===== src/rtl/wr_sched_arbiter_if.sv =====
// Signal bundle between wr_sched_arbiter, its two line-write requesters,
// the AXI AW/B channels and the 4-beat write-data manager.
interface wr_sched_arbiter_if;
    // Requester 0
    logic         req0_valid;
    logic [31:0]  req0_addr;
    logic [127:0] req0_wdata;
    logic [15:0]  req0_mask;
    logic         req0_ready;
    logic         req0_done;
    logic         req0_err;
    // Requester 1
    logic         req1_valid;
    logic [31:0]  req1_addr;
    logic [127:0] req1_wdata;
    logic [15:0]  req1_mask;
    logic         req1_ready;
    logic         req1_done;
    logic         req1_err;
    // AXI write address channel
    logic         awvalid;
    logic         awready;
    logic [31:0]  awaddr;
    logic [3:0]   awid;
    logic [7:0]   awlen;
    logic [2:0]   awsize;
    logic [1:0]   awburst;
    // AXI write response channel
    logic         bvalid;
    logic         bready;
    logic [3:0]   bid;
    logic [1:0]   bresp;
    // Write-data manager
    logic         wd_rq;
    logic [3:0]   wd_id;
    logic [127:0] wd_wdata;
    logic [15:0]  wd_mask;
    logic         wd_finish;

    // Scheduler side
    modport master (
        input  req0_valid, req0_addr, req0_wdata, req0_mask,
        output req0_ready, req0_done, req0_err,
        input  req1_valid, req1_addr, req1_wdata, req1_mask,
        output req1_ready, req1_done, req1_err,
        output awvalid, awaddr, awid, awlen, awsize, awburst,
        input  awready,
        input  bvalid, bid, bresp,
        output bready,
        output wd_rq, wd_id, wd_wdata, wd_mask,
        input  wd_finish
    );

    // Environment side: requesters, interconnect and data manager
    modport slave (
        output req0_valid, req0_addr, req0_wdata, req0_mask,
        input  req0_ready, req0_done, req0_err,
        output req1_valid, req1_addr, req1_wdata, req1_mask,
        input  req1_ready, req1_done, req1_err,
        input  awvalid, awaddr, awid, awlen, awsize, awburst,
        output awready,
        output bvalid, bid, bresp,
        input  bready,
        input  wd_rq, wd_id, wd_wdata, wd_mask,
        output wd_finish
    );
endinterface


===== src/rtl/wr_sched_arbiter.sv =====
// Two-requester round-robin write scheduler: one AXI line write (AW, 4 W beats
// through the data manager, B) outstanding at a time, completion routed to the owner.
module wr_sched_arbiter #(
    parameter logic [3:0]  ID0      = 4'd0,
    parameter logic [3:0]  ID1      = 4'd1,
    parameter logic [15:0] BTIMEOUT = 16'd1024
) (
    input  logic               clk,
    input  logic               rst_n,
    wr_sched_arbiter_if.master sched_if
);
    typedef enum logic [1:0] {IDLE, ADDR, DATA, RESP} state_t;

    state_t       state_q;
    logic         last_grant_q;
    logic         owner_q;
    logic [27:0]  addr_q;
    logic [127:0] wdata_q;
    logic [15:0]  mask_q;
    logic [3:0]   id_q;
    logic [15:0]  tcnt_q;
    logic [15:0]  tcnt_d;
    logic         awvalid_q;
    logic         wd_rq_q;
    logic         bready_q;
    logic         done0_q, done1_q;
    logic         err0_q, err1_q;

    logic         grant0, grant1;
    logic         b_hit;
    logic         timeout;
    logic         resp_err;
    logic         unused_bits;

    // With both valid, the requester that did not win last time goes first.
    always_comb begin
        grant0 = sched_if.req0_valid & (~sched_if.req1_valid | last_grant_q);
        grant1 = sched_if.req1_valid & (~sched_if.req0_valid | ~last_grant_q);
    end

    assign b_hit    = (state_q == RESP) & sched_if.bvalid & (sched_if.bid == id_q);
    assign timeout  = (state_q == RESP) & (BTIMEOUT != 16'd0) & (tcnt_q == BTIMEOUT);
    assign resp_err = b_hit ? sched_if.bresp[1] : 1'b1;
    assign tcnt_d   = tcnt_q + 16'd1;

    // Line offset bits are dropped on the address; bresp[0] carries no error.
    assign unused_bits = ^{sched_if.req0_addr[3:0], sched_if.req1_addr[3:0], sched_if.bresp[0]};

    assign sched_if.req0_ready = (state_q == IDLE) & grant0;
    assign sched_if.req1_ready = (state_q == IDLE) & grant1;
    assign sched_if.req0_done  = done0_q;
    assign sched_if.req0_err   = err0_q;
    assign sched_if.req1_done  = done1_q;
    assign sched_if.req1_err   = err1_q;

    assign sched_if.awvalid    = awvalid_q;
    assign sched_if.awaddr     = {addr_q, 4'b0000};
    assign sched_if.awid       = id_q;
    assign sched_if.awlen      = 8'd3;
    assign sched_if.awsize     = 3'd2;
    assign sched_if.awburst    = 2'b01;
    assign sched_if.bready     = bready_q;

    assign sched_if.wd_rq      = wd_rq_q;
    assign sched_if.wd_id      = id_q;
    assign sched_if.wd_wdata   = wdata_q;
    assign sched_if.wd_mask    = mask_q;

    always_ff @(posedge clk or negedge rst_n) begin
        if (!rst_n) begin
            state_q      <= IDLE;
            last_grant_q <= 1'b1;
            owner_q      <= 1'b0;
            addr_q       <= '0;
            wdata_q      <= '0;
            mask_q       <= '0;
            id_q         <= '0;
            tcnt_q       <= '0;
            awvalid_q    <= 1'b0;
            wd_rq_q      <= 1'b0;
            bready_q     <= 1'b0;
            done0_q      <= 1'b0;
            done1_q      <= 1'b0;
            err0_q       <= 1'b0;
            err1_q       <= 1'b0;
        end else begin
            wd_rq_q <= 1'b0;
            done0_q <= 1'b0;
            done1_q <= 1'b0;
            err0_q  <= 1'b0;
            err1_q  <= 1'b0;
            unique case (state_q)
                IDLE: begin
                    if (grant0 | grant1) begin
                        addr_q       <= grant1 ? sched_if.req1_addr[31:4] : sched_if.req0_addr[31:4];
                        wdata_q      <= grant1 ? sched_if.req1_wdata : sched_if.req0_wdata;
                        mask_q       <= grant1 ? sched_if.req1_mask : sched_if.req0_mask;
                        id_q         <= grant1 ? ID1 : ID0;
                        owner_q      <= grant1;
                        last_grant_q <= grant1;
                        awvalid_q    <= 1'b1;
                        state_q      <= ADDR;
                    end
                end
                ADDR: begin
                    if (sched_if.awready) begin
                        awvalid_q <= 1'b0;
                        wd_rq_q   <= 1'b1;
                        state_q   <= DATA;
                    end
                end
                DATA: begin
                    if (sched_if.wd_finish) begin
                        bready_q <= 1'b1;
                        tcnt_q   <= '0;
                        state_q  <= RESP;
                    end
                end
                RESP: begin
                    // A matching B wins over a timeout landing in the same cycle.
                    if (b_hit || timeout) begin
                        done0_q  <= ~owner_q;
                        done1_q  <= owner_q;
                        err0_q   <= ~owner_q & resp_err;
                        err1_q   <= owner_q & resp_err;
                        bready_q <= 1'b0;
                        state_q  <= IDLE;
                    end else begin
                        tcnt_q <= tcnt_d;
                    end
                end
                default: state_q <= IDLE;
            endcase
        end
    end
endmodule

===== src/flat_wrapper.sv =====
// flat-port wrapper written by rule: the top's interface ports become plain ports
module wr_sched_arbiter_flat 
#(
    parameter logic [3:0]  ID0      = 4'd0,
    parameter logic [3:0]  ID1      = 4'd1,
    parameter logic [15:0] BTIMEOUT = 16'd1024
)
  (clk, rst_n, sched_if_req0_valid, sched_if_req0_addr, sched_if_req0_wdata, sched_if_req0_mask, sched_if_req0_ready, sched_if_req0_done, sched_if_req0_err, sched_if_req1_valid, sched_if_req1_addr, sched_if_req1_wdata, sched_if_req1_mask, sched_if_req1_ready, sched_if_req1_done, sched_if_req1_err, sched_if_awvalid, sched_if_awaddr, sched_if_awid, sched_if_awlen, sched_if_awsize, sched_if_awburst, sched_if_awready, sched_if_bvalid, sched_if_bid, sched_if_bresp, sched_if_bready, sched_if_wd_rq, sched_if_wd_id, sched_if_wd_wdata, sched_if_wd_mask, sched_if_wd_finish);
  wr_sched_arbiter_if sched_if_i ();
  input  logic clk;
  input  logic rst_n;
  input wire logic [$bits(sched_if_i.req0_valid)-1:0] sched_if_req0_valid;
  input wire logic [$bits(sched_if_i.req0_addr)-1:0] sched_if_req0_addr;
  input wire logic [$bits(sched_if_i.req0_wdata)-1:0] sched_if_req0_wdata;
  input wire logic [$bits(sched_if_i.req0_mask)-1:0] sched_if_req0_mask;
  output wire logic [$bits(sched_if_i.req0_ready)-1:0] sched_if_req0_ready;
  output wire logic [$bits(sched_if_i.req0_done)-1:0] sched_if_req0_done;
  output wire logic [$bits(sched_if_i.req0_err)-1:0] sched_if_req0_err;
  input wire logic [$bits(sched_if_i.req1_valid)-1:0] sched_if_req1_valid;
  input wire logic [$bits(sched_if_i.req1_addr)-1:0] sched_if_req1_addr;
  input wire logic [$bits(sched_if_i.req1_wdata)-1:0] sched_if_req1_wdata;
  input wire logic [$bits(sched_if_i.req1_mask)-1:0] sched_if_req1_mask;
  output wire logic [$bits(sched_if_i.req1_ready)-1:0] sched_if_req1_ready;
  output wire logic [$bits(sched_if_i.req1_done)-1:0] sched_if_req1_done;
  output wire logic [$bits(sched_if_i.req1_err)-1:0] sched_if_req1_err;
  output wire logic [$bits(sched_if_i.awvalid)-1:0] sched_if_awvalid;
  output wire logic [$bits(sched_if_i.awaddr)-1:0] sched_if_awaddr;
  output wire logic [$bits(sched_if_i.awid)-1:0] sched_if_awid;
  output wire logic [$bits(sched_if_i.awlen)-1:0] sched_if_awlen;
  output wire logic [$bits(sched_if_i.awsize)-1:0] sched_if_awsize;
  output wire logic [$bits(sched_if_i.awburst)-1:0] sched_if_awburst;
  input wire logic [$bits(sched_if_i.awready)-1:0] sched_if_awready;
  input wire logic [$bits(sched_if_i.bvalid)-1:0] sched_if_bvalid;
  input wire logic [$bits(sched_if_i.bid)-1:0] sched_if_bid;
  input wire logic [$bits(sched_if_i.bresp)-1:0] sched_if_bresp;
  output wire logic [$bits(sched_if_i.bready)-1:0] sched_if_bready;
  output wire logic [$bits(sched_if_i.wd_rq)-1:0] sched_if_wd_rq;
  output wire logic [$bits(sched_if_i.wd_id)-1:0] sched_if_wd_id;
  output wire logic [$bits(sched_if_i.wd_wdata)-1:0] sched_if_wd_wdata;
  output wire logic [$bits(sched_if_i.wd_mask)-1:0] sched_if_wd_mask;
  input wire logic [$bits(sched_if_i.wd_finish)-1:0] sched_if_wd_finish;
  assign sched_if_i.req0_valid = sched_if_req0_valid;
  assign sched_if_i.req0_addr = sched_if_req0_addr;
  assign sched_if_i.req0_wdata = sched_if_req0_wdata;
  assign sched_if_i.req0_mask = sched_if_req0_mask;
  assign sched_if_req0_ready = sched_if_i.req0_ready;
  assign sched_if_req0_done = sched_if_i.req0_done;
  assign sched_if_req0_err = sched_if_i.req0_err;
  assign sched_if_i.req1_valid = sched_if_req1_valid;
  assign sched_if_i.req1_addr = sched_if_req1_addr;
  assign sched_if_i.req1_wdata = sched_if_req1_wdata;
  assign sched_if_i.req1_mask = sched_if_req1_mask;
  assign sched_if_req1_ready = sched_if_i.req1_ready;
  assign sched_if_req1_done = sched_if_i.req1_done;
  assign sched_if_req1_err = sched_if_i.req1_err;
  assign sched_if_awvalid = sched_if_i.awvalid;
  assign sched_if_awaddr = sched_if_i.awaddr;
  assign sched_if_awid = sched_if_i.awid;
  assign sched_if_awlen = sched_if_i.awlen;
  assign sched_if_awsize = sched_if_i.awsize;
  assign sched_if_awburst = sched_if_i.awburst;
  assign sched_if_i.awready = sched_if_awready;
  assign sched_if_i.bvalid = sched_if_bvalid;
  assign sched_if_i.bid = sched_if_bid;
  assign sched_if_i.bresp = sched_if_bresp;
  assign sched_if_bready = sched_if_i.bready;
  assign sched_if_wd_rq = sched_if_i.wd_rq;
  assign sched_if_wd_id = sched_if_i.wd_id;
  assign sched_if_wd_wdata = sched_if_i.wd_wdata;
  assign sched_if_wd_mask = sched_if_i.wd_mask;
  assign sched_if_i.wd_finish = sched_if_wd_finish;
  wr_sched_arbiter #(.ID0(ID0), .ID1(ID1), .BTIMEOUT(BTIMEOUT)) u_core (.clk(clk), .rst_n(rst_n), .sched_if(sched_if_i));
endmodule

===== config.mk =====
export PLATFORM = asap7
export DESIGN_NAME = wr_sched_arbiter_flat
export DESIGN_NICKNAME = d
export VERILOG_FILES = /design/src/rtl/wr_sched_arbiter_if.sv /design/src/rtl/wr_sched_arbiter.sv /design/src/flat_wrapper.sv
export SDC_FILE = /design/constraint.sdc
export NUM_CORES = 1
export LEC_CHECK = 0
export ABC_CLOCK_PERIOD_IN_PS = 680
export BUFFER_PORTS_ARGS = -buffer_cell BUFx2_ASAP7_75t_R
export CAP_MARGIN = 20
export CORE_ASPECT_RATIO = 0.7
export CORE_MARGIN = 1.5
export CORE_UTILIZATION = 49
export CORNER = TC
export DETAILED_ROUTE_END_ITERATION = 8
export PLACE_DENSITY = 0.82
export SLEW_MARGIN = 20
export SYNTH_ARGS = -nofsm -noshare
export SYNTH_HDL_FRONTEND = slang
export SYNTH_SLANG_ARGS = --single-unit

===== constraint.sdc =====
# times in ps, capacitances in fF
create_clock -name clk -period 680 [get_ports clk]
set_input_delay 34 -clock clk [delete_from_list [all_inputs] [get_ports clk]]
set_output_delay 34 -clock clk [all_outputs]
set_load 5 [all_outputs]

### Word-level counts from Yosys, hierarchy flattened

Index checks and enable logic that the tools add are counted.

* logic and storage cells: 80
* output and inout port bits: 206
* input bits: 365
* register bits after elaboration: 203

* $add $sub $neg: 1
* bitwise operators: 16
* reduce and logical (&&, ||, !) cells: 9
* multiplexer cells: 29
* eq/ne operators: 10

Operators by type and width (number)
* 128-bit two-way mux: 1
* 16-bit two-way mux: 3
* 16-bit case mux with 2 select lines: 1
* 28-bit two-way mux: 1
* 16-bit by 1-bit adder with 16-bit output (second input constant): 1
* 16-bit by 11-bit == test with 1-bit output (second input constant): 1
* 1-bit two-way mux: 16
* 2-bit != test (second input constant): 5
* 1-bit AND: 9
* 3-bit AND reduction: 3
* 2-bit two-way mux: 4
* 2-bit case mux with 4 select lines: 1
* 2-bit == test (second input constant): 2
* 4-bit == test: 1
* 1-bit inverter: 4
* 1-bit case mux with 2 select lines: 2
* 4-bit AND reduction: 1
* 2-bit nonzero test: 2
* 1-bit OR: 3
* 2-bit by 1-bit == test with 1-bit output (second input constant): 1
* 2-bit zero test: 1
* 2-bit AND reduction: 1
* 1-bit logical OR: 1

### Depth between registers and ports, before layout

Gate-level depths: netlist of run 1.

* depth in word-level cells: 7
* depth in mapped cells: 8
* depth with buffers taken out: 5

### Worst setup path after synthesis of run 1

Ideal clock, no wire load.

* kind: register to register
* from: register u_core.state_q[1]
* to: register u_core.tcnt_q[6]
* period minus slack after synthesis: 321.1 ps
* path buffers: 2
* cell stages (with the launch flop): 8
* arrival time: 294.3 ps
* setup slack: 358.9 ps
* library setup time: 26.8 ps
* path through: DFFASRHQNx1 > OR2x6 > OR5x1 > OR3x1 > BUFx6f > BUFx12f > OA211x2 > OAI22x1

* word-level cells in the longest chain between the ends: 6
* elaborated cells between the ends (all ways): 11

Ends and longest elaborated chain
* from (decl): line wr_sched_arbiter.sv:14 `state_t state_q;`
* from (signal assigned): line wr_sched_arbiter.sv:71 `state_q <= IDLE;`
* from (signal assigned): line wr_sched_arbiter.sv:102 `state_q <= ADDR;`
* from (signal assigned): line wr_sched_arbiter.sv:109 `state_q <= DATA;`
* 2-bit == test: line wr_sched_arbiter.sv:41, wr_sched_arbiter.sv:42, wr_sched_arbiter.sv:92
* 1-bit AND (2 in series): line wr_sched_arbiter.sv:41 `assign b_hit = (state_q == RESP) & sched_if.bvalid & (sched_if.bid == id_q);`
* 1-bit logical OR: line wr_sched_arbiter.sv:121 `if (b_hit || timeout) begin`
* 2-bit != test (no source line)
* 3-bit AND reduction (no source line)
* to (signal assigned): line wr_sched_arbiter.sv:129 `tcnt_q <= tcnt_d;`
* to (decl): line wr_sched_arbiter.sv:21 `logic [15:0] tcnt_q;`

Parallel ways exist; a longest one is shown, timed or not.
A chain may end at the register's enable or synchronous reset.

### Final worst setup path of run 1

* from: register u_core.last_grant_q
* to: register u_core.addr_q[23]

* word-level cells in the longest chain between the ends: 5
* elaborated cells between the ends (all ways): 8

Ends and longest elaborated chain
* from (decl): line wr_sched_arbiter.sv:15 `logic last_grant_q;`
* from (signal assigned): line wr_sched_arbiter.sv:100 `last_grant_q <= grant1;`
* 1-bit inverter: line wr_sched_arbiter.sv:38 `grant1 = sched_if.req1_valid & (~sched_if.req0_valid | ~last_grant_q);`
* 1-bit OR: line wr_sched_arbiter.sv:38
* 1-bit AND: line wr_sched_arbiter.sv:38
* 1-bit OR: line wr_sched_arbiter.sv:94 `if (grant0 | grant1) begin`
* 2-bit AND reduction (no source line)
* to (signal assigned): line wr_sched_arbiter.sv:95 `addr_q <= grant1 ? sched_if.req1_addr[31:4] : sched_if.req0_addr[31:4];`
* to (decl): line wr_sched_arbiter.sv:17 `logic [27:0] addr_q;`

Parallel ways exist; a longest one is shown, timed or not.

==> impl_metrics.env, run 1 <==
export IMPL_drc=0
export IMPL_cp_max_fo=82
export IMPL_status="complete, but fails checks"
export IMPL_port_buffers=538
export IMPL_cp_endpoint="u_core.addr_q[23]"
export IMPL_fmax_mhz=2180
export IMPL_r2r_setup_slack_ps=221
export IMPL_io_pins=571
export IMPL_area_growth_pct=47.8
export IMPL_yosysWarningCount=1
export IMPL_die_area_sq_um=462
export IMPL_min_period_ps=459
export IMPL_ff2ff_path_depth=7
export IMPL_hold_violations=0
export IMPL_hold_buffers=345
export IMPL_n_antenna_cell=0
export IMPL_cp_arrival_ps=510
export IMPL_grt_pass1_vias=15191
export IMPL_fin_crit_sh_pct=67.5
export IMPL_firstDrtPassIters=4
export IMPL_fill_cells=1362
export IMPL_required_ps=731
export IMPL_fin_area_sq_um=246
export IMPL_leakagePower_nw=199
export IMPL_timing_critical_path_from="u_core.last_grant_q"
export IMPL_routed_via_count=16281
export IMPL_wirelength_um=5470
export IMPL_ys_types=32
export IMPL_cts_buffers_inserted=17
export IMPL_slew_headroom_pct=-24.2
export IMPL_hpwl_um=3870
export IMPL_multi_input_area_sq_um=66.6
export IMPL_wl_m3_um=2560
export IMPL_vias_per_cell=6.59
export IMPL_die_w_um=25.0
export IMPL_worst_pin_slew_ps=398
export IMPL_gr_usage_all_layers_pct=13.8
export IMPL_grt_max_degree=109
export IMPL_hold_class="in2reg"
export IMPL_die_h_um=18.4
export IMPL_critPathMaxStageDelay_ps=103
export IMPL_setup_violations=0
export IMPL_dpl_cell_area_sq_um=212
export IMPL_m2_length_um=1520
export IMPL_clk_pin_slew_ps=15
export IMPL_p_per_area_nw_per_um2=7830
export IMPL_final_nets=2709
export IMPL_floorplan_initialDensity_pct=50.1
export IMPL_grt_overflow=0
export IMPL_syn_inst=1310
export IMPL_cts_tree="done"
export IMPL_regArea_sq_um=75.4
export IMPL_grt_pass1_wl_um=8090
export IMPL_slew_violations=67
export IMPL_antenna_left=0
export IMPL_rows=56
export IMPL_path_delay_family="compound AO/OA/AOI/OAI gates"
export IMPL_cts_root_buf="BUFx8"
export IMPL_syn_area_per_cell_sq_um=0.127
export IMPL_end_kind="flip-flop"
export IMPL_crit_cells=7
export IMPL_rsz0062_at_grt="false"
export IMPL_clock_latency_ps=80
export IMPL_cts_resized=0
export IMPL_seq_area_frac_synth_pct=45.2
export IMPL_drv_cap=0
export IMPL_dr_wl_m4_um=879
export IMPL_peakVddDrop_mv=5.36
export IMPL_r2r_end="u_core.addr_q[23]"
export IMPL_coreArea_sq_um=333
export IMPL_drive_gt1_share_pct=48.0
export IMPL_cts_htree_levels=4
export IMPL_netlist_area_sq_um=167
export IMPL_crit_chain="INVx1, AO21x2, BUFx10, NAND2x1, OA211x2, BUFx2, AOI21x1"
export IMPL_whs_ps=4.31
export IMPL_tns_ps=0
export IMPL_r2r_start="u_core.last_grant_q"
export IMPL_ys_ff_latch=199
export IMPL_crit_slowest_cell="AO21x2"
export IMPL_clock_path_buffers=2
export IMPL_place_gp_congestion=0.598
export IMPL_cts_setup_buffers=0
export IMPL_clock_sinks=199
export IMPL_critPathKind="reg2reg"
export IMPL_path_buf_inv=3
export IMPL_routedWlPerCell_um=2.22
export IMPL_crit_path_start_kind="flip-flop"
export IMPL_violations="slew limit"
export IMPL_skew_ps=6.74
export IMPL_drtIter0Drc=353
## synth_stat cells, drive strengths merged
library cell | count | area share (%)
INV | 376 | 9.9
DFFASRHQN | 199 | 45
NAND2 | 186 | 9.8
OA211 | 183 | 13
AOI21 | 172 | 12
BUF | 109 | 4.9
NOR2 | 13 | 0.68
AO21 | 10 | 0.52
OR3 | 8 | 0.42
AND3 | 7 | 0.37
OAI22 | 7 | 0.61
OR4 | 6 | 0.37
AND2 | 4 | 0.21
OAI21 | 4 | 0.28
OR2 | 4 | 0.26
AND4 | 3 | 0.18
AO32 | 3 | 0.21
OR5 | 3 | 0.21
AOI211 | 2 | 0.21
NOR3 | 2 | 0.19
OA21 | 2 | 0.12
AND5 | 1 | 0.070
AOI22 | 1 | 0.087
NAND3 | 1 | 0.096
OA22 | 1 | 0.087
TIEHI | 1 | 0.026
TIELO | 1 | 0.026
XOR2 | 1 | 0.10
## how the worst min path moves through the flow
stage                                      start                            to  depth (start not counted)
floorplan                                  rst_n           u_core.last_grant_q                          0
global placement    u_core.sched_if.wd_wdata[32]  u_core.sched_if.wd_wdata[32]                          1
detailed placement  u_core.sched_if.wd_wdata[26]  u_core.sched_if.wd_wdata[26]                          1
CTS                        sched_if_req0_mask[9]    u_core.sched_if.wd_mask[9]                          4
global route              sched_if_req0_addr[31]             u_core.addr_q[27]                          4
finish                    sched_if_req0_addr[31]             u_core.addr_q[27]                          4
## worst reg2reg max path: stages (launching register included)
cell	delay (ps)
DFFASRHQNx1	60
INVx1	19
AO21x2	103
BUFx10	94
NAND2x1	73
OA211x2	46
BUFx2	23
AOI21x1	12
## flip-flops by register name, indices dropped and copies added (netlist names), 2 cells and up
signal and cells:
u_core.tcnt_q 16, u_core.state_q 2, u_core.sched_if.wd_wdata 128, u_core.addr_q 28, u_core.sched_if.wd_mask 16
## metal layers
layer	vias to the layer above	share of wire, %	GRT usage (%)
M5	0	9.5	6.90
M4	430	16	6.49
M1	5932	-	-
M3	1620	47	27.2
M2	8299	28	27.5
M7	-	0	0
M6	0	0	0
## cells in the final DEF, fill, tap and decap left out, types with 2 or more instances in the layout
cell and n:
BUFx24 2, AO21x1 9, TIELOx1 19, OAI21x1 4, INVx4 4, NOR3x1 2
BUFx8 3, AO32x1 3, DFFASRHQNx1 199, BUFx3 7, AND4x1 3, AND3x1 7
OR2x2 3, INVx3 2, AOI211x1 2, NOR2x1 13, BUFx16f 17, OR5x1 3
OA211x2 183, OR4x1 6, AOI21x1 172, OR3x1 8, TIEHIx1 203, NAND2x1 185
INVx8 2, BUFx6f 4, AND2x2 4, BUFx2 887, OAI22x1 7, INVx6 2
BUFx10 2, OA21x2 2, INVx1 376
## layout make-up
class	count	share of cell area [%]
Clock buffer	19	2.30
Clock inverter	13	0.728
Inverter	376	6.67
Multi-Input combinational cell	624	27.0
Sequential cell	199	30.6
Tap cell	112	1.33
Tie cell	222	3.94
Timing Repair Buffer	904	27.4
## cells by family after synthesis
kind of cell           count (synthesis)  synth area share [%]
flip-flops                           199                  45.2
AND/OR/NAND/NOR                      238                  12.9
XOR/XNOR                               1                 0.105
other                                  2                0.0525
buffers and inverters                485                  14.8
AO/OA/AOI/OAI                        385                  27.0
## stage by stage
| stage | instances | power [mW] | util [%] | setup slack (ps) |
|---|---|---|---|---|
| after detailed placement | 2084 | 1.56 | 63.7 | 275 |
| after global routing | 2469 | 1.98 | 74.0 | 218 |
| after CTS | 2461 | 1.92 | 73.5 | 255 |
| after global placement | 2084 | 1.55 | 63.7 | 278 |
| after floorplan | 1530 | 1.28 | - | 359 |
| final | 2469 | 1.93 | 74.0 | 221 |
## report_power, final
group	switching (mW)	leakage [nW]	total [mW]	internal (mW)
sequential	0.137	36.5	0.722	0.584
combinational	0.557	152	0.868	0.311
clock	0.153	10.6	0.341	0.188
total	0.848	199	1.93	1.08
No activity file was read; power rests on OpenSTA's default activity.
==> run 2, diff against run 1 <==
--- a/config.mk
+++ b/config.mk
@@ -5,7 +5,8 @@
 export SDC_FILE = /design/constraint.sdc
 export NUM_CORES = 1
 export LEC_CHECK = 0
-export ABC_CLOCK_PERIOD_IN_PS = 680
+export ABC_AREA = 1
+export ABC_CLOCK_PERIOD_IN_PS = 450
 export BUFFER_PORTS_ARGS = -buffer_cell BUFx2_ASAP7_75t_R
 export CAP_MARGIN = 20
 export CORE_ASPECT_RATIO = 0.7
@@ -13,7 +14,7 @@
 export CORE_UTILIZATION = 49
 export CORNER = TC
 export DETAILED_ROUTE_END_ITERATION = 8
-export PLACE_DENSITY = 0.82
+export PLACE_DENSITY = 0.83
 export SLEW_MARGIN = 20
 export SYNTH_ARGS = -nofsm -noshare
 export SYNTH_HDL_FRONTEND = slang
==> constraint.sdc (replaced) <==
# times in ps, capacitances in fF
create_clock -name clk -period 450 [get_ports clk]
set_input_delay 22.5 -clock clk [delete_from_list [all_inputs] [get_ports clk]]
set_output_delay 22.5 -clock clk [all_outputs]
set_load 5 [all_outputs]
==> impl_metrics.env, run 2 <==
export IMPL_status="finished, final reports clean"
export IMPL_clock_sinks=199
export IMPL_use_m4_pct=9.06
export IMPL_cts_buffers_inserted=17
export IMPL_regArea_sq_um=75.4
export IMPL_ys_top_cells_by_count="349 x AO21x1, 203 x INVx1, 199 x DFFASRHQNx1"
export IMPL_clk_pin_slew_ps=14
export IMPL_grt_pass1_vias=15553
export IMPL_multi_input_area_sq_um=63.5
export IMPL_io_pins=571
export IMPL_min_period_ps=429
export IMPL_cp_arrival_ps=501
export IMPL_cts_setup_buffers=0
export IMPL_most_common_layout_cells="1061 x BUFx2, 348 x AO21x1, 203 x TIEHIx1"
export IMPL_antenna_left=0
export IMPL_fill_cells=999
export IMPL_ys_types=24
export IMPL_grt_overflow=0
export IMPL_top_usage_layer="M3"
export IMPL_skew_ps=7.70
export IMPL_cts_htree_levels=4
export IMPL_drtIter0Drc=371
export IMPL_leakagePower_nw=208
export IMPL_vias_per_cell=7.19
export IMPL_netlist_area_sq_um=156
export IMPL_fmax_mhz=2330
export IMPL_gr_usage_all_layers_pct=16.3
export IMPL_worst_pin_slew_ps=199
export IMPL_synthArstFlopShare_pct=100
export IMPL_use_m3_pct=33.0
export IMPL_yosysWarningCount=1
export IMPL_layout_commonest_cell="BUFx2"
export IMPL_die_w_um=24.3
export IMPL_synth_area_leaders="DFFASRHQNx1 48%, AO21x1 20%, OA21x2 11%"
export IMPL_syn_area_per_cell_sq_um=0.133
export IMPL_rows=54
export IMPL_critPathMaxStageDelay_ps=88
export IMPL_crit_path_start_kind="flip-flop"
export IMPL_fin_crit_sh_pct=95.4
export IMPL_slew_violations=0
export IMPL_cp_max_fo=79
export IMPL_hold_class="in2reg"
export IMPL_coreArea_sq_um=310
export IMPL_syn_inst=1173
export IMPL_routed_via_count=17976
export IMPL_cts_resized=0
export IMPL_crit_chain="NAND2x1, NOR2x1, BUFx6f, BUFx24, BUFx24, OA21x2"
export IMPL_whs_ps=5.37
export IMPL_die_h_um=17.9
export IMPL_yosysMostFrequentCell="AO21x1"
export IMPL_clock_latency_ps=81
export IMPL_port_buffers=538
export IMPL_routedWlPerCell_um=2.73
export IMPL_n_antenna_cell=0
export IMPL_cts_tree="done"
export IMPL_synth_largest_area_cell="DFFASRHQNx1"
export IMPL_drc=0
export IMPL_critPathKind="reg2reg"
export IMPL_hold_violations=0
export IMPL_place_gp_congestion=0.585
export IMPL_cts_root_buf="BUFx8"
export IMPL_cp_common_cell="BUFx24"
export IMPL_final_nets=2745
export IMPL_synth_ff_type="DFFASRHQNx1"
export IMPL_path_buf_inv=3
export IMPL_drive_gt1_share_pct=54.5
export IMPL_firstDrtPassIters=4
export IMPL_p_per_area_nw_per_um2=13200
export IMPL_use_m2_pct=30.8
export IMPL_seq_area_frac_synth_pct=48.3
export IMPL_path_delay_family="buffers and inverters"
export IMPL_end_kind="flip-flop"
export IMPL_clock_path_buffers=2
export IMPL_setup_violations=0
export IMPL_wirelength_um=6840
export IMPL_crit_slowest_cell="DFFASRHQNx1"
export IMPL_slew_headroom_pct=37.8
export IMPL_floorplan_initialDensity_pct=50.4
export IMPL_drv_cap=0
export IMPL_rsz0062_at_grt="false"
export IMPL_die_area_sq_um=437
export IMPL_peakVddDrop_mv=7.07
export IMPL_grt_pass1_wl_um=8860
export IMPL_hold_buffers=398
export IMPL_hpwl_um=3860
export IMPL_area_growth_pct=58.9
export IMPL_tns_ps=0
export IMPL_largest_reg_flops=128
export IMPL_required_ps=521
export IMPL_yosysTopAreaCellShare_pct=48.3
export IMPL_ys_ff_latch=199
export IMPL_grt_max_degree=174
## run 2: cell count changes after synthesis, moves of 18 or more
cell,before,now
OA211x2,183,1
AOI21x1,172,6
OA21x2,2,173
NAND2x1,185,24
INVx1,376,203
AO21x1,10,349
OAI21x1,4,33
BUFx3,0,18
## run 2: routing by layer
metal | part of all wire, % | wire length (um)
M2 | 24 | 1660
M3 | 47 | 3230
M4 | 19 | 1290
M5 | 9.3 | 639
M6 | 0.19 | 13
M7 | 0 | 0
## run 2: cells by family after synthesis
| kind of cell | after synthesis | synth area share, % |
|---|---|---|
| compound gates | 562 | 33.8 |
| other cells | 2 | 0.0560 |
| simple gates | 88 | 5.89 |
| flops | 199 | 48.3 |
| buf+inv | 313 | 11.0 |
| xor+xnor | 9 | 0.924 |
## run 2: final timing paths
path | startpoint | to | slack [ps] | depth (start not counted)
max | u_core.state_q[1] | u_core.sched_if.wd_wdata[60] | 21 | 6
min | sched_if_req1_addr[16] | u_core.addr_q[12] | 5 | 4
max reg2reg | u_core.state_q[1] | u_core.sched_if.wd_wdata[60] | 21 | 6
min reg2reg | u_core.sched_if.bready | u_core.sched_if.bready | 58 | 1
max in group asynchronous | rst_n | u_core.sched_if.wd_wdata[25] | 319 | 5
min in group asynchronous | rst_n | u_core.tcnt_q[8] | 11 | 4
## run 2: layout make-up
class | count | share of cell area, %
timing repair buffer | 1077 | 32.3
sequential | 199 | 30.4
multi-input combinational | 659 | 25.6
tie | 222 | 3.91
inverter | 204 | 3.64
clock buffer | 22 | 2.47
tap | 108 | 1.27
clock inverter | 9 | 0.405
## run 2: metrics by stage
stage	total power [mW]	std cells	area, sq um	setup slack [ps]	util, %
2_1_floorplan	2.15	1393	166	175	-
3_3_place_gp	2.57	1943	202	88.6	65.0
3_5_place_dp	2.59	1943	202	88.3	65.0
4_1_cts	3.17	2372	238	68.9	76.7
5_1_grt	3.34	2500	248	28.0	80.0
6_report	3.28	2500	248	20.6	80.0
## run 2: power by group
part,internal [mW],leakage (nW),switching [mW]
Clock,0.297,10.5,0.219
Sequential,0.888,36.2,0.105
Combinational,0.706,161,1.07
Total,1.89,208,1.39
## run 2: worst min-delay path, delay by kind of cell
kind | cells | cell delay, ps
compound gates | 3 | 59
buf+inv | 1 | 15
==> run 3, diff against run 2 <==
==> constraint.sdc (replaced) <==
# times in ps, capacitances in fF
create_clock -name clk -period 450 [get_ports clk]
set_input_delay 45 -clock clk [delete_from_list [all_inputs] [get_ports clk]]
set_output_delay 45 -clock clk [all_outputs]
set_load 5 [all_outputs]
==> impl_metrics.env, run 3 (synthesis results as in run 2) <==
export IMPL_cp_arrival_ps=468
export IMPL_tns_ps=0
export IMPL_largest_reg_flops=128
export IMPL_peakVddDrop_mv=7.47
export IMPL_crit_path_start_kind="flip-flop"
export IMPL_leakagePower_nw=169
export IMPL_cts_tree="done"
export IMPL_grt_pass1_vias=12883
export IMPL_firstDrtPassIters=4
export IMPL_crit_cells=6
export IMPL_use_m3_pct=25.0
export IMPL_layout_commonest_cell="BUFx2"
export IMPL_clock_sinks=199
export IMPL_cp_endpoint="u_core.sched_if.wd_wdata[65]"
export IMPL_skew_ps=8.21
export IMPL_cts_buffers_inserted=17
export IMPL_fill_cells=1515
export IMPL_worst_pin_slew_ps=255
export IMPL_coreArea_sq_um=310
export IMPL_r2r_setup_slack_ps=40
export IMPL_drc=0
export IMPL_hold_class="in2reg"
export IMPL_grt_overflow=0
export IMPL_n_antenna_cell=0
export IMPL_p_per_area_nw_per_um2=14400
export IMPL_grt_pass1_wl_um=7320
export IMPL_top_usage_layer="M2"
export IMPL_critPathMaxStageDelay_ps=57
export IMPL_use_m2_pct=27.0
export IMPL_clk_pin_slew_ps=16
export IMPL_drtIter0Drc=352
export IMPL_slew_violations=0
export IMPL_most_common_layout_cells="641 x BUFx2, 348 x AO21x1, 203 x TIEHIx1"
export IMPL_slew_headroom_pct=20.2
export IMPL_die_w_um=24.3
export IMPL_fmax_mhz=2440
export IMPL_routed_via_count=14495
export IMPL_area_growth_pct=40.1
export IMPL_cts_setup_buffers=0
export IMPL_clock_path_buffers=2
export IMPL_die_h_um=17.9
export IMPL_end_kind="flip-flop"
export IMPL_status="finished, final reports clean"
export IMPL_min_period_ps=410
export IMPL_drive_gt1_share_pct=44.8
export IMPL_rows=54
export IMPL_antenna_left=0
export IMPL_clock_latency_ps=81
export IMPL_use_m4_pct=8.10
export IMPL_crit_slowest_cell="BUFx24"
export IMPL_r2r_end="u_core.sched_if.wd_wdata[65]"
export IMPL_port_buffers=538
export IMPL_die_area_sq_um=437
export IMPL_final_nets=2325
export IMPL_drv_cap=0
export IMPL_path_delay_family="buffers and inverters"
export IMPL_place_gp_congestion=0.583
export IMPL_cts_root_buf="BUFx8"
export IMPL_routedWlPerCell_um=2.45
export IMPL_hold_violations=0
export IMPL_hold_buffers=73
export IMPL_cp_max_fo=92
export IMPL_path_buf_inv=3
export IMPL_gr_usage_all_layers_pct=13.3
export IMPL_wirelength_um=5090
export IMPL_dp_cells=1942
export IMPL_grt_max_degree=174
export IMPL_rsz0062_at_grt="false"
export IMPL_ff2ff_path_depth=6
export IMPL_required_ps=508
export IMPL_cts_htree_levels=4
export IMPL_final_cells=2081
export IMPL_crit_chain="INVx1, AO21x2, BUFx10, BUFx24, AO21x1, OA21x2"
export IMPL_io_pins=571
export IMPL_floorplan_initialDensity_pct=50.4
export IMPL_hpwl_um=3850
export IMPL_setup_violations=0
export IMPL_vias_per_cell=6.97
export IMPL_critPathKind="reg2reg"
export IMPL_fin_crit_sh_pct=91.2
export IMPL_timing_critical_path_from="u_core.last_grant_q"
export IMPL_cts_resized=0
export IMPL_r2r_start="u_core.last_grant_q"
[run 3: tightest hold or removal path, delay by kind of cell]
family | cells | cell delay (ps)
compound gates | 2 | 37
buf+inv | 1 | 15
[run 3: area by class of cell]
class | count | area, sq um | area share, %
timing repair buffer | 657 | 49.7 | 22.7
tap | 108 | 3.15 | 1.44
multi-input combinational | 659 | 63.5 | 29.0
tie | 222 | 9.71 | 4.44
inverter | 204 | 9.03 | 4.12
clock inverter | 10 | 2.03 | 0.926
clock buffer | 22 | 6.24 | 2.85
sequential | 199 | 75.4 | 34.5
[run 3: worst min path at each step]
stage	startpoint	endpoint	slack, ps	depth (start not counted)
floorplan	rst_n	u_core.last_grant_q	18	0
global placement	u_core.sched_if.bready	u_core.sched_if.bready	57	1
detailed placement	u_core.sched_if.bready	u_core.sched_if.bready	57	1
CTS	sched_if_req0_wdata[124]	u_core.sched_if.wd_wdata[124]	0.005	3
global route	sched_if_req0_addr[21]	u_core.addr_q[17]	0.04	3
finish	sched_if_req0_addr[21]	u_core.addr_q[17]	2	3
[run 3: per-layer routing]
metal	up-vias	routed length, um
M5	4	430
M2	7428	1480
M4	416	924
M7	-	0
M1	5156	-
M3	1489	2250
M6	2	0
[run 3: metrics by stage]
stage / setup WS, ps / power, mW / hold slack, ps / util (%) / cell area (sq um)
final: 39.8 / 3.15 / 2.06 / 70.5 / 219
after detailed placement: 102 / 2.59 / 56.8 / 65.0 / 202
after floorplan: 175 / 2.15 / 18.3 / - / 166
after global routing: 50.0 / 3.23 / 0.0388 / 70.5 / 219
after global placement: 107 / 2.57 / 56.5 / 65.0 / 202
after CTS: 70.7 / 3.14 / 0.00522 / 69.4 / 215
[run 3: report_power, final]
part,internal [mW],switching (mW),total (mW),leakage [nW]
combinational,0.648,0.985,1.63,121
sequential,0.888,0.0874,0.975,36.2
clock,0.309,0.232,0.541,11.4
total,1.84,1.30,3.15,169
